<file path="src/rtl/hanoi_move_gen.sv">
// Optimal Towers of Hanoi move sequencer: emits 2^S-1 fr/to/disk moves, rod0 -> rod2.
// Define HANOI_MOVEGEN_SVA_EN to compile in the concurrent assertions and cover.
module hanoi_move_gen #(
  parameter int S = 4,
  localparam int DW = $clog2(S)
) (
  input  logic          clk,
  input  logic          rst,
  input  logic          start,
  input  logic          move_ready,
  output logic          move_valid,
  output logic [1:0]    fr,
  output logic [1:0]    to,
  output logic [DW-1:0] disk,
  output logic [S-1:0]  move_cnt,
  output logic          busy,
  output logic          done
);

  typedef enum logic [1:0] {
    IDLE,
    CALC,
    OFFER,
    DONE
  } state_t;

  localparam logic [S-1:0] ALL  = '1;
  localparam logic [S-1:0] PEN  = {{(S-1){1'b1}}, 1'b0};
  localparam logic [S-1:0] ONE  = {{(S-1){1'b0}}, 1'b1};

  state_t        r_state;
  state_t        w_next;
  logic [S-1:0]  r_r0, r_r1, r_r2;
  logic [1:0]    r_fr, r_to;
  logic [DW-1:0] r_disk;
  logic [S-1:0]  r_cnt;

  logic          w_load, w_calc, w_hs;
  logic [S-1:0]  w_mask;
  logic [1:0]    w_p0, w_a, w_b;
  logic [S-1:0]  w_va, w_vb;
  logic [1:0]    w_fr, w_to;
  logic [DW-1:0] w_disk;

  function automatic logic [DW-1:0] top_idx(input logic [S-1:0] v);
    top_idx = '0;
    for (int i = S - 1; i >= 0; i--)
      if (v[i]) top_idx = DW'(i);
  endfunction

  always_ff @(posedge clk) begin
    if (rst) r_state <= IDLE;
    else     r_state <= w_next;
  end

  always_comb begin
    w_next     = r_state;
    move_valid = 1'b0;
    busy       = 1'b0;
    done       = 1'b0;
    unique case (r_state)
      IDLE: if (start) w_next = CALC;
      CALC: begin
        busy   = 1'b1;
        w_next = OFFER;
      end
      OFFER: begin
        busy       = 1'b1;
        move_valid = 1'b1;
        if (move_ready)
          w_next = (r_cnt == PEN) ? DONE : CALC;
      end
      DONE: begin
        done = 1'b1;
        if (start) w_next = CALC;
      end
      default: w_next = IDLE;
    endcase
  end

  assign w_load = start && (r_state == IDLE || r_state == DONE);
  assign w_calc = (r_state == CALC);
  assign w_hs   = (r_state == OFFER) && move_ready;
  assign w_mask = ONE << r_disk;

  // Odd moves: the one legal move between the two rods not holding disk 0.
  always_comb begin
    w_p0   = r_r0[0] ? 2'd0 : (r_r1[0] ? 2'd1 : 2'd2);
    w_a    = 2'd1;
    w_b    = 2'd2;
    w_va   = r_r1;
    w_vb   = r_r2;
    w_fr   = w_p0;
    w_to   = 2'd0;
    w_disk = '0;
    unique case (w_p0)
      2'd0: begin
        w_a = 2'd1; w_b = 2'd2;
        w_va = r_r1; w_vb = r_r2;
      end
      2'd1: begin
        w_a = 2'd0; w_b = 2'd2;
        w_va = r_r0; w_vb = r_r2;
      end
      default: begin
        w_a = 2'd0; w_b = 2'd1;
        w_va = r_r0; w_vb = r_r1;
      end
    endcase
    if (!r_cnt[0]) begin
      w_fr = w_p0;
      if (S % 2 == 0)
        w_to = (w_p0 == 2'd2) ? 2'd0 : w_p0 + 2'd1;
      else
        w_to = (w_p0 == 2'd0) ? 2'd2 : w_p0 - 2'd1;
    end else if (w_vb == '0 ||
                 (w_va != '0 && top_idx(w_va) < top_idx(w_vb))) begin
      w_fr   = w_a;
      w_to   = w_b;
      w_disk = top_idx(w_va);
    end else begin
      w_fr   = w_b;
      w_to   = w_a;
      w_disk = top_idx(w_vb);
    end
  end

  always_ff @(posedge clk) begin
    if (rst) begin
      r_r0   <= ALL;
      r_r1   <= '0;
      r_r2   <= '0;
      r_fr   <= '0;
      r_to   <= '0;
      r_disk <= '0;
      r_cnt  <= '0;
    end else if (w_load) begin
      r_r0  <= ALL;
      r_r1  <= '0;
      r_r2  <= '0;
      r_cnt <= '0;
    end else if (w_calc) begin
      r_fr   <= w_fr;
      r_to   <= w_to;
      r_disk <= w_disk;
    end else if (w_hs) begin
      if (r_fr == 2'd0) r_r0 <= r_r0 & ~w_mask;
      if (r_fr == 2'd1) r_r1 <= r_r1 & ~w_mask;
      if (r_fr == 2'd2) r_r2 <= r_r2 & ~w_mask;
      if (r_to == 2'd0) r_r0 <= r_r0 | w_mask;
      if (r_to == 2'd1) r_r1 <= r_r1 | w_mask;
      if (r_to == 2'd2) r_r2 <= r_r2 | w_mask;
      r_cnt <= r_cnt + ONE;
    end
  end

  assign fr       = r_fr;
  assign to       = r_to;
  assign disk     = r_disk;
  assign move_cnt = r_cnt;

`ifdef HANOI_MOVEGEN_SVA_EN
  logic [S-1:0] w_src, w_dst, w_le;
  assign w_src = (r_fr == 2'd0) ? r_r0 : (r_fr == 2'd1) ? r_r1 : r_r2;
  assign w_dst = (r_to == 2'd0) ? r_r0 : (r_to == 2'd1) ? r_r1 : r_r2;
  assign w_le  = (w_mask << 1) - ONE;

  a_enc: assert property (@(posedge clk) disable iff (rst)
    fr != 2'b11 && to != 2'b11);
  a_ne: assert property (@(posedge clk) disable iff (rst)
    move_valid |-> fr != to);
  a_stb: assert property (@(posedge clk) disable iff (rst)
    move_valid && !move_ready |=>
      $stable(fr) && $stable(to) && $stable(disk));
  a_sz: assert property (@(posedge clk) disable iff (rst)
    move_valid |-> (w_dst & w_le) == '0);
  a_src: assert property (@(posedge clk) disable iff (rst)
    move_valid |-> (w_src & w_mask) != '0);
  a_cnt: assert property (@(posedge clk) disable iff (rst)
    r_cnt <= ALL);
  c_done: cover property (@(posedge clk) disable iff (rst)
    done && r_r2 == ALL);
`endif

endmodule

</file>
<file path="config.mk">
export PLATFORM = ihp-sg13g2
export DESIGN_NAME = hanoi_move_gen
export DESIGN_NICKNAME = d
export VERILOG_FILES = /design/src/rtl/hanoi_move_gen.sv
export SDC_FILE = /design/constraint.sdc
export NUM_CORES = 1
export LEC_CHECK = 0
export ABC_CLOCK_PERIOD_IN_PS = 1500
export BUFFER_PORTS_ARGS = -buffer_cell sg13g2_buf_1
export CAP_MARGIN = 30
export CORE_MARGIN = 20
export CORE_UTILIZATION = 55
export DETAILED_ROUTE_END_ITERATION = 16
export GPL_ROUTABILITY_DRIVEN = 0
export PLACE_DENSITY = 0.77
export SYNTH_ARGS = -nofsm -noshare
export SYNTH_HDL_FRONTEND = slang
export SYNTH_SLANG_ARGS = --single-unit
</file>
<file path="constraint.sdc">
create_clock -name clk -period 1.5 [get_ports clk]
set_input_delay 0.3 -clock clk [delete_from_list [all_inputs] [get_ports clk]]
set_output_delay 0.3 -clock clk [all_outputs]
set_load 0.01 [all_outputs]
</file>
Word level (Yosys, flattened, before mapping). Index checks and enable logic that the tools add are counted. W data, S select, Z words.

Reduce and logical (&&, ||, !) cells: 24. Mux-type cells: 36. Bitwise logic cells: 9. Order comparisons: 1. Eq/ne operators: 12. Shift-type cells: 1. Add/subtract/negate cells: 2.

Operator list (number): $mux W2 (23); $mux W4 (8); $and A4 B4 Y4 (3); $or A4 B4 Y4 (3); $eq A2 B2 Y1 const B (5); $reduce_and A3 Y1 (3); $eq A2 B1 Y1 const B (4); $logic_not A2 Y1 (4); $reduce_or A2 Y1 (4); $pmux W2 S3 (1); $reduce_and A2 Y1 (3); $reduce_bool A2 Y1 (3); $add A4 B1 Y4 const B (1); $eq A4 B4 Y1 const B (1); $logic_not A4 Y1 (1); $mux W1 (4); $not A4 Y4 (1); $reduce_bool A4 Y1 (1); $shl A1 B2 Y4 const A (1); $logic_and A1 B1 Y1 (3); $add A2 B1 Y2 const B (1); $logic_or A1 B1 Y1 (2); $lt A2 B2 Y1 (1); $ne A2 B1 Y1 const B (1); 2 further kinds (3).

Word-level logic and storage cells: 93. Output and inout port bits: 13. Bits in registers: 24. Bits of input ports: 4.

Logic depth before layout (Yosys ltp). Gate-level depths: netlist of the first run.

Word-level depth: 15. Gate-level depth with buffers: 7. Depth with buffers taken out: 6.

Least setup slack after synthesis of the first run. OpenSTA, ideal clock, no wires.

Kind: reg2reg. Start point: reg r_r1[0]. End point: reg r_to[0] (netlist: to[0]). Slack: 0.253 ns. Clock period less this slack: 1.247 ns. Cell stages (with the launch flop): 8. Data required time: 1.378 ns. Library setup time: 0.122 ns. Path buffers: 1. Data arrival time: 1.125 ns. Cell sequence: dfrbpq_1 or2_1 buf_4 a21o_1 or3_1 a22oi_1 mux2_1 a21oi_2.

Word-level cells in the longest chain between the ends: 15. Elaborated cells between the ends (all ways): 29. Those cells by class: 1 x add/sub; 1 x order compare; 2 x eq/ne; 19 x mux; 6 x reduce/logical.

RTL lines: start, declared (RTL line 33) `logic [S-1:0] r_r0, r_r1, r_r2;`; start signal, assigned (RTL line 148) `if (r_fr == 2'd1) r_r1 <= r_r1 & ~w_mask;`; start signal, assigned (RTL line 151) `if (r_to == 2'd1) r_r1 <= r_r1 | w_mask;`; $mux W2 (2 in series) (RTL line 88) `w_p0 = r_r0[0] ? 2'd0 : (r_r1[0] ? 2'd1 : 2'd2);`; $eq A2 B1 Y1 or $logic_not A2 Y1 (tied branches) (RTL line 96) `unique case (w_p0)`; $reduce_or A2 Y1 (no source line); $mux W4 (RTL line 96); $mux W2 (4 in series) (RTL line 48) `if (v[i]) top_idx = DW'(i);`; $mux W2 (RTL line 110) `if (!r_cnt[0]) begin`; $lt A2 B2 Y1 (RTL line 117) `(w_va != '0 && top_idx(w_va) < top_idx(w_vb))) begin`; $logic_and A1 B1 Y1 (RTL line 117); $logic_or A1 B1 Y1 (RTL line 116) `end else if (w_vb == '0 ||`; $mux W2 (RTL line 116); $mux W2 * (RTL line 110); end signal, assigned (RTL line 144) `r_to <= w_to;`; end, declared (RTL line 34) `logic [1:0] r_fr, r_to;`.

Mark *: on every way between the ends. The rest lies on a longest branch, timed or not. The select of a mux whose other input is x is not followed. A chain may end at the register's enable or synchronous reset.

Final worst setup path of the first run. Ends and elaborated chain as after synthesis.

==> results of run 1 <==
## metal layers
layer	track usage	vias up	wire, um
Metal1	-	724	-
Metal2	0.152	599	2530
Metal3	0.0874	49	2080
Metal4	0.000393	0	223
Metal5	0	-	0
## area by class of cell
cell class                 count  area [um^2]
multi-input combinational    144         1440
fill                         222         1410
sequential                    24         1180
inverter                      12         65.3
clock buffer                   5         72.6
tie                           24          174
timing repair buffer          23          167
## per-stage QoR
stage	cells	util	hold slack, ps	worst slack (ps)
floorplan	209	-	306	253
global placement	227	0.670	317	179
detailed placement	227	0.670	335	130
CTS	232	0.687	315	112
global route	232	0.687	321	28.9
finish	232	0.687	323	73.9
## sequential cells by signal, indices dropped and copies added, names as in the netlist
register	count
move_cnt	4
r_r0	4
r_r1	4
r_r2	4
disk	2
fr	2
r_state	2
to	2
## worst max-delay path by stage
stage | end | start | slack, ps | cells after the start
after floorplan | to[0]$_SDFFE_PP0P_ | r_r1[0]$_SDFFE_PP0P_ | 250 | 7
after global placement | to[0]$_SDFFE_PP0P_ | r_r1[0]$_SDFFE_PP0P_ | 180 | 6
after detailed placement | to[0]$_SDFFE_PP0P_ | r_r1[0]$_SDFFE_PP0P_ | 130 | 6
after CTS | to[0]$_SDFFE_PP0P_ | r_r1[0]$_SDFFE_PP0P_ | 110 | 6
after global routing | to[0]$_SDFFE_PP0P_ | r_r1[0]$_SDFFE_PP0P_ | 30 | 6
final | to[0]$_SDFFE_PP0P_ | r_r1[0]$_SDFFE_PP0P_ | 70 | 6
## cells in the mapped netlist
| cell | count | area [um^2] |
|---|---|---|
| dfrbpq_1 | 24 | 1180 |
| nand2_1 | 17 | 123 |
| nor2_1 | 17 | 123 |
| and2_1 | 16 | 145 |
| a21oi_1 | 14 | 127 |
| o21ai_1 | 14 | 127 |
| inv_1 | 12 | 65.3 |
| mux2_1 | 10 | 181 |
| nand3_1 | 9 | 81.6 |
| nor3_1 | 8 | 72.6 |
| a21o_1 | 7 | 88.9 |
| nor2b_1 | 6 | 54.4 |
| nand2b_1 | 5 | 45.4 |
| a22oi_1 | 4 | 43.4 |
| xnor2_1 | 4 | 58.1 |
| buf_1 | 3 | 21.8 |
| a21oi_2 | 2 | 29.0 |
| nand3b_1 | 2 | 25.4 |
| nand4_1 | 2 | 21.8 |
| a221oi_1 | 1 | 14.5 |
| buf_2 | 1 | 9.07 |
| buf_4 | 1 | 14.5 |
| nor2b_2 | 1 | 12.7 |
| nor4_1 | 1 | 10.9 |
| or2_1 | 1 | 9.07 |
| or3_1 | 1 | 12.7 |
| or3_2 | 1 | 14.5 |
| or4_1 | 1 | 14.5 |
| tiehi | 1 | 7.26 |
## kinds of logic after synthesis
logic type                synth area share
other                              0.00266
buffers and inverters               0.0405
xor gates and xnor gates            0.0213
DFF                                  0.431
muxes                               0.0664
AOI/OAI and AO/OA                    0.157
and+or+nand+nor                      0.281
## critical path: stages (launching register included)
cell and delay [ps]:
dfrbpq_1 240, or2_1 200, a21o_1 150, or3_1 170, a22oi_1 240, mux2_1 230, a21oi_2 70
## power by group through the flow
stage	Clock (uW)	Combinational, uW	Sequential (uW)
final	250	88.0	875
after global routing	283	98.4	876
after CTS	261	87.2	875
after detailed placement	0	86.6	887
after global placement	0	85.2	886
after floorplan	0	58.6	884
==> impl_results.md, run 1 <==
- Leakage: 0.101 uW
- CP arrival: roughly 1500 ps
- R2R cell count: 6
- Largest net degree at the start of global routing: 9
- Syn_area_per_cell: ~15 um^2
- Ports: 17
- DRT iter0 DRCs: just over 90
- Clk root buf: buf_4
- Crit-path max FO: 8
- Final min period: 1430 ps
- Die Width: between 100 and 150 um
- Setup Viol. Count Final: 0
- Clk pin slew, worst setup/hold paths: ~40 ps
- Antenna violations before repair: 0
- Clock network power share: 0.206
- Synth Cell Area: between 0.002 and 0.003 mm^2
- Nets: 238
- CTS tree: done
- # diodes: 0
- Critical Path Start Type: register
- Psw: between 150 and 200 uW
- Worst Path Required: roughly 1600 ps
- Outcome: completed
- DP HPWL: 3920 um
- Post-CTS sizing: 0
- Netlist cell types: 29
- Vias in the first global route: between 1000 and 1500
- Clock Tree Buf Depth: 2
- H-tree lvl count: 2
- Internal power: 1020 uW
- Fin Setup TNS: 0 ps
- Sequential share of power: 0.722
- Actual transition at the worst max-transition pin: 273 ps
- Max VDD drop: roughly 2.9 mV
- Final period util: 0.951
- RSZ-0062 raised after global routing: false
- Total gr overflow: 0
- WS Path Type: reg -> reg
- First-pass detailed-route iteration total: 4
- Routed via count: ~1400
- CTS Hold Buffers Added: 0
- Number of max-cap violations: 0
- Switch share: 0.163
- Port bufs: 16
- Logic pwr share: 0.072
- Post-Route WL: approximately 4800 um
- Global Route Usage Sum: 0.0579
- Tap Count: 0
- Core ar.: between 0.004 and 0.005 mm^2
- Relative slew slack: 0.891
- Max-fanout violation count: 0
- Worst-case clock skew: ~2.9 ps
- Area of the die: about 0.012 mm^2
- Critical R2R Launch: r_r1[0]$_SDFFE_PP0P_
- # Post-CTS Setup Buffers: 0
- P&R area growth vs syn: 13.2%
- Mapped Cells: between 150 and 200
- Drt drc: 0
- Detail Route Antenna Nets: 0
- Fin area: 0.00309 mm^2
- Worst r2r dst: to[0]$_SDFFE_PP0P_
- Max Slew Vio Count: 0
- Inserted Clock Buffers: 5
- Die height: 110 um
- HP Class: in -> reg
- Initial Utilization: 0.606
- Pwr Total: 1210 uW
- Row cnt: 17
- Yosys reg bits: 24
- Min-delay src: rst
- Hold path depth: 2
- YS warnings: 1
- P per Cell Area: just under 400 mW/mm^2
- Hold Path End: r_state[1]$_SDFFE_PP0P_
- Clk Latency, worst-skew pair: about 190 ps
- Seq/Total Area, Yosys: 0.431
- First-pass GRT wire length: between 7000 and 8000 um
- Max Freq: roughly 700 MHz
- Dpl cell area: 0.00302 mm^2
- CTS sink count: 24
- Critical Path Sink Type: register
- R2R Setup Slk: 70 ps
- Share of cells above drive strength 1: 0.0388
- DR WL/cell: 20.9 um
- Final number of hold-violating endpoints: 0
- Vias per cell: 5.91
- Most frequent cells in the layout: 24 x dfrbpq_1, 24 x tiehi, 23 x buf_1, 17 x nor2_1, 17 x nand2_1
Power figures use the tool's default switching activity.
==> run 2: changes to the inputs <==
--- a/config.mk
+++ b/config.mk
@@ -8,11 +8,14 @@
 export ABC_CLOCK_PERIOD_IN_PS = 1500
 export BUFFER_PORTS_ARGS = -buffer_cell sg13g2_buf_1
 export CAP_MARGIN = 30
+export CELL_PAD_IN_SITES_DETAIL_PLACEMENT = 1
+export CELL_PAD_IN_SITES_GLOBAL_PLACEMENT = 1
 export CORE_MARGIN = 20
-export CORE_UTILIZATION = 55
+export CORE_UTILIZATION = 46
+export CTS_CLUSTER_SIZE = 8
 export DETAILED_ROUTE_END_ITERATION = 16
 export GPL_ROUTABILITY_DRIVEN = 0
-export PLACE_DENSITY = 0.77
+export PLACE_DENSITY_LB_ADDON = 0.1
 export SYNTH_ARGS = -nofsm -noshare
 export SYNTH_HDL_FRONTEND = slang
 export SYNTH_SLANG_ARGS = --single-unit
==> impl_results.md, run 2 (synthesized netlist as in run 1, its figures left out) <==
- Fin cells: 232 (unchanged)
- H-tree lvl count: 2 (unchanged)
- Psw: 206 uW (+4.4%)
- Critical Path Sink Type: register
- Tap Count: 0 (unchanged)
- Global Route Usage Sum: 0.0572 (-0.000688)
- Final min period: 1420 ps (-4.31 ps)
- Fin Setup TNS: 0 ps (unchanged)
- Max VDD drop: 3.91 mV (+35%)
- Final Core Density: 0.561 (-0.126)
- P per Cell Area: 395 mW/mm^2 (+0.72%)
- HP Class: in -> reg
- WS Path Type: reg -> reg
- Multi-input logic area: 0.00144 mm^2 (unchanged)
- Vias in the first global route: 1442 (+8.5%)
- Relative slew slack: 0.890 (-0.00161)
- Initial Utilization: 0.495 (-0.111)
- Leakage: 0.136 uW (+35%)
- DP HPWL: 4480 um (+14%)
- Routed via count: 1380 (+0.58%)
- Drt drc: 0 (unchanged)
- Sequential share of power: 0.717 (-0.005)
- Max Slew Vio Count: 0 (unchanged)
- Area of the die: 0.0137 mm^2 (+12%)
- Post-Route WL: 5530 um (+14%)
- Setup Viol. Count Final: 0 (unchanged)
- Sum of buffers and inverters on the critical path: 0 (unchanged)
- # Post-CTS Setup Buffers: 0 (unchanged)
- DRT iter0 DRCs: 63 (-31%)
- Crit-path max FO: 8 (unchanged)
- Total gr overflow: 0 (unchanged)
- Clock Tree Buf Depth: 2 (unchanged)
- Post-CTS sizing: 0 (unchanged)
- Final number of hold-violating endpoints: 0 (unchanged)
- Outcome: completed
- CTS sink count: 24 (unchanged)
- Vias per cell: 5.95 (+0.58%)
- Core ar.: 0.00552 mm^2 (+22%)
- Die Width: 117 um (+6.0%)
- First-pass GRT wire length: 8810 um (+11%)
- Max-fanout violation count: 0 (unchanged)
- Final period util: 0.948 (-0.00288)
- Logic pwr share: 0.075 (+0.003)
- Share of cells above drive strength 1: 0.0388 (unchanged)
- Port bufs: 16 (unchanged)
- RSZ-0062 raised after global routing: false
- First-pass detailed-route iteration total: 4 (unchanged)
- Clk pin slew, worst setup/hold paths: 40 ps (about the same)
- Critical Path Max Stage Delay: 240 ps (about the same)
- Actual transition at the worst max-transition pin: 277 ps (+4.04 ps)
- Cells after DPL: 227 (unchanged)
- Crit path cell chain: or2_1, a21o_1, or3_1, a22oi_1, mux2_1, a21oi_2
- Nets: 238 (unchanged)
- Detail Route Antenna Nets: 0 (unchanged)
- Fin area: 0.00309 mm^2 (unchanged)
- CTS tree: done
- Slowest cell on crit path: dfrbpq_1
- # diodes: 0 (unchanged)
- Number of max-cap violations: 0 (unchanged)
- Most frequent cells in the layout: 24 x dfrbpq_1, 24 x tiehi, 23 x buf_1, 17 x nor2_1, 17 x nand2_1
- CP arrival: 1490 ps (about the same)
- Largest net degree at the start of global routing: 9 (unchanged)
- Internal power: 1020 uW (about the same)
- CTS Hold Buffers Added: 0 (unchanged)
- Antenna violations before repair: 0 (unchanged)
- Clk Latency, worst-skew pair: 190 ps (about the same)
- Switch share: 0.169 (+0.00599)
- Pwr Total: 1220 uW (+0.72%)
- DR WL/cell: 23.8 um (+14%)
- Sequential Area: 0.00118 mm^2 (unchanged)
- Worst-case clock skew: 1.53 ps (-1.37 ps)
- Critical Path Start Type: register
- Row cnt: 19 (+2)
- P&R area growth vs syn: 13.2% (unchanged)
- Inserted Clock Buffers: 5 (unchanged)
- Ports: 17 (unchanged)
- Max Freq: 703 MHz (+0.30%)
- Die height: 117 um (+6.0%)
- Fillers: 404 (+82%)
- Clock network power share: 0.208 (+0.002)
- Clk root buf: buf_4
- Cell family with most CP delay: compound AO/OA/AOI/OAI gates
- Dpl cell area: 0.00302 mm^2 (unchanged)
- Worst Path Required: 1570 ps (about the same)
-- run 2: through the flow --
stage | hold WS (ps) | setup WS, ps
after floorplan | 306 | 253
after global placement | 328 | 185
after detailed placement | 336 | 124
after CTS | 315 | 103
after global routing | 322 | 32.4
final | 320 | 78.2
-- run 2: metal layers --
layer / track usage / routed length, um
Metal5: 0 / 0
Metal4: 0 / 113
Metal3: 0.0867 / 2350
Metal2: 0.150 / 3070
-- run 2: final timing paths --
path | startpoint | slack, ps | endpoint | cells past startpoint
worst max-delay path | r_r1[0]$_SDFFE_PP0P_ | 80 | to[0]$_SDFFE_PP0P_ | 6
worst min-delay path | rst | 320 | r_state[1]$_SDFFE_PP0P_ | 2
worst max register to register | r_r1[0]$_SDFFE_PP0P_ | 80 | to[0]$_SDFFE_PP0P_ | 6
worst min register to register | r_r0[3]$_SDFFE_PP1P_ | 350 | r_r0[3]$_SDFFE_PP1P_ | 2
-- run 2: power by group through the flow --
stage | Clock [uW] | Sequential [uW] | Combinational (uW)
CTS | 265 | 875 | 91.3
global placement | 0 | 886 | 87.9
floorplan | 0 | 884 | 58.6
finish | 254 | 876 | 91.8
detailed placement | 0 | 886 | 90.8
global route | 283 | 876 | 103
-- run 2: area by class of cell --
cell class | count | area share
multi-input combinational | 144 | 0.465
sequential | 24 | 0.380
tie | 24 | 0.0563
timing repair buffer | 23 | 0.0540
clock buffer | 5 | 0.0235
inverter | 12 | 0.0211
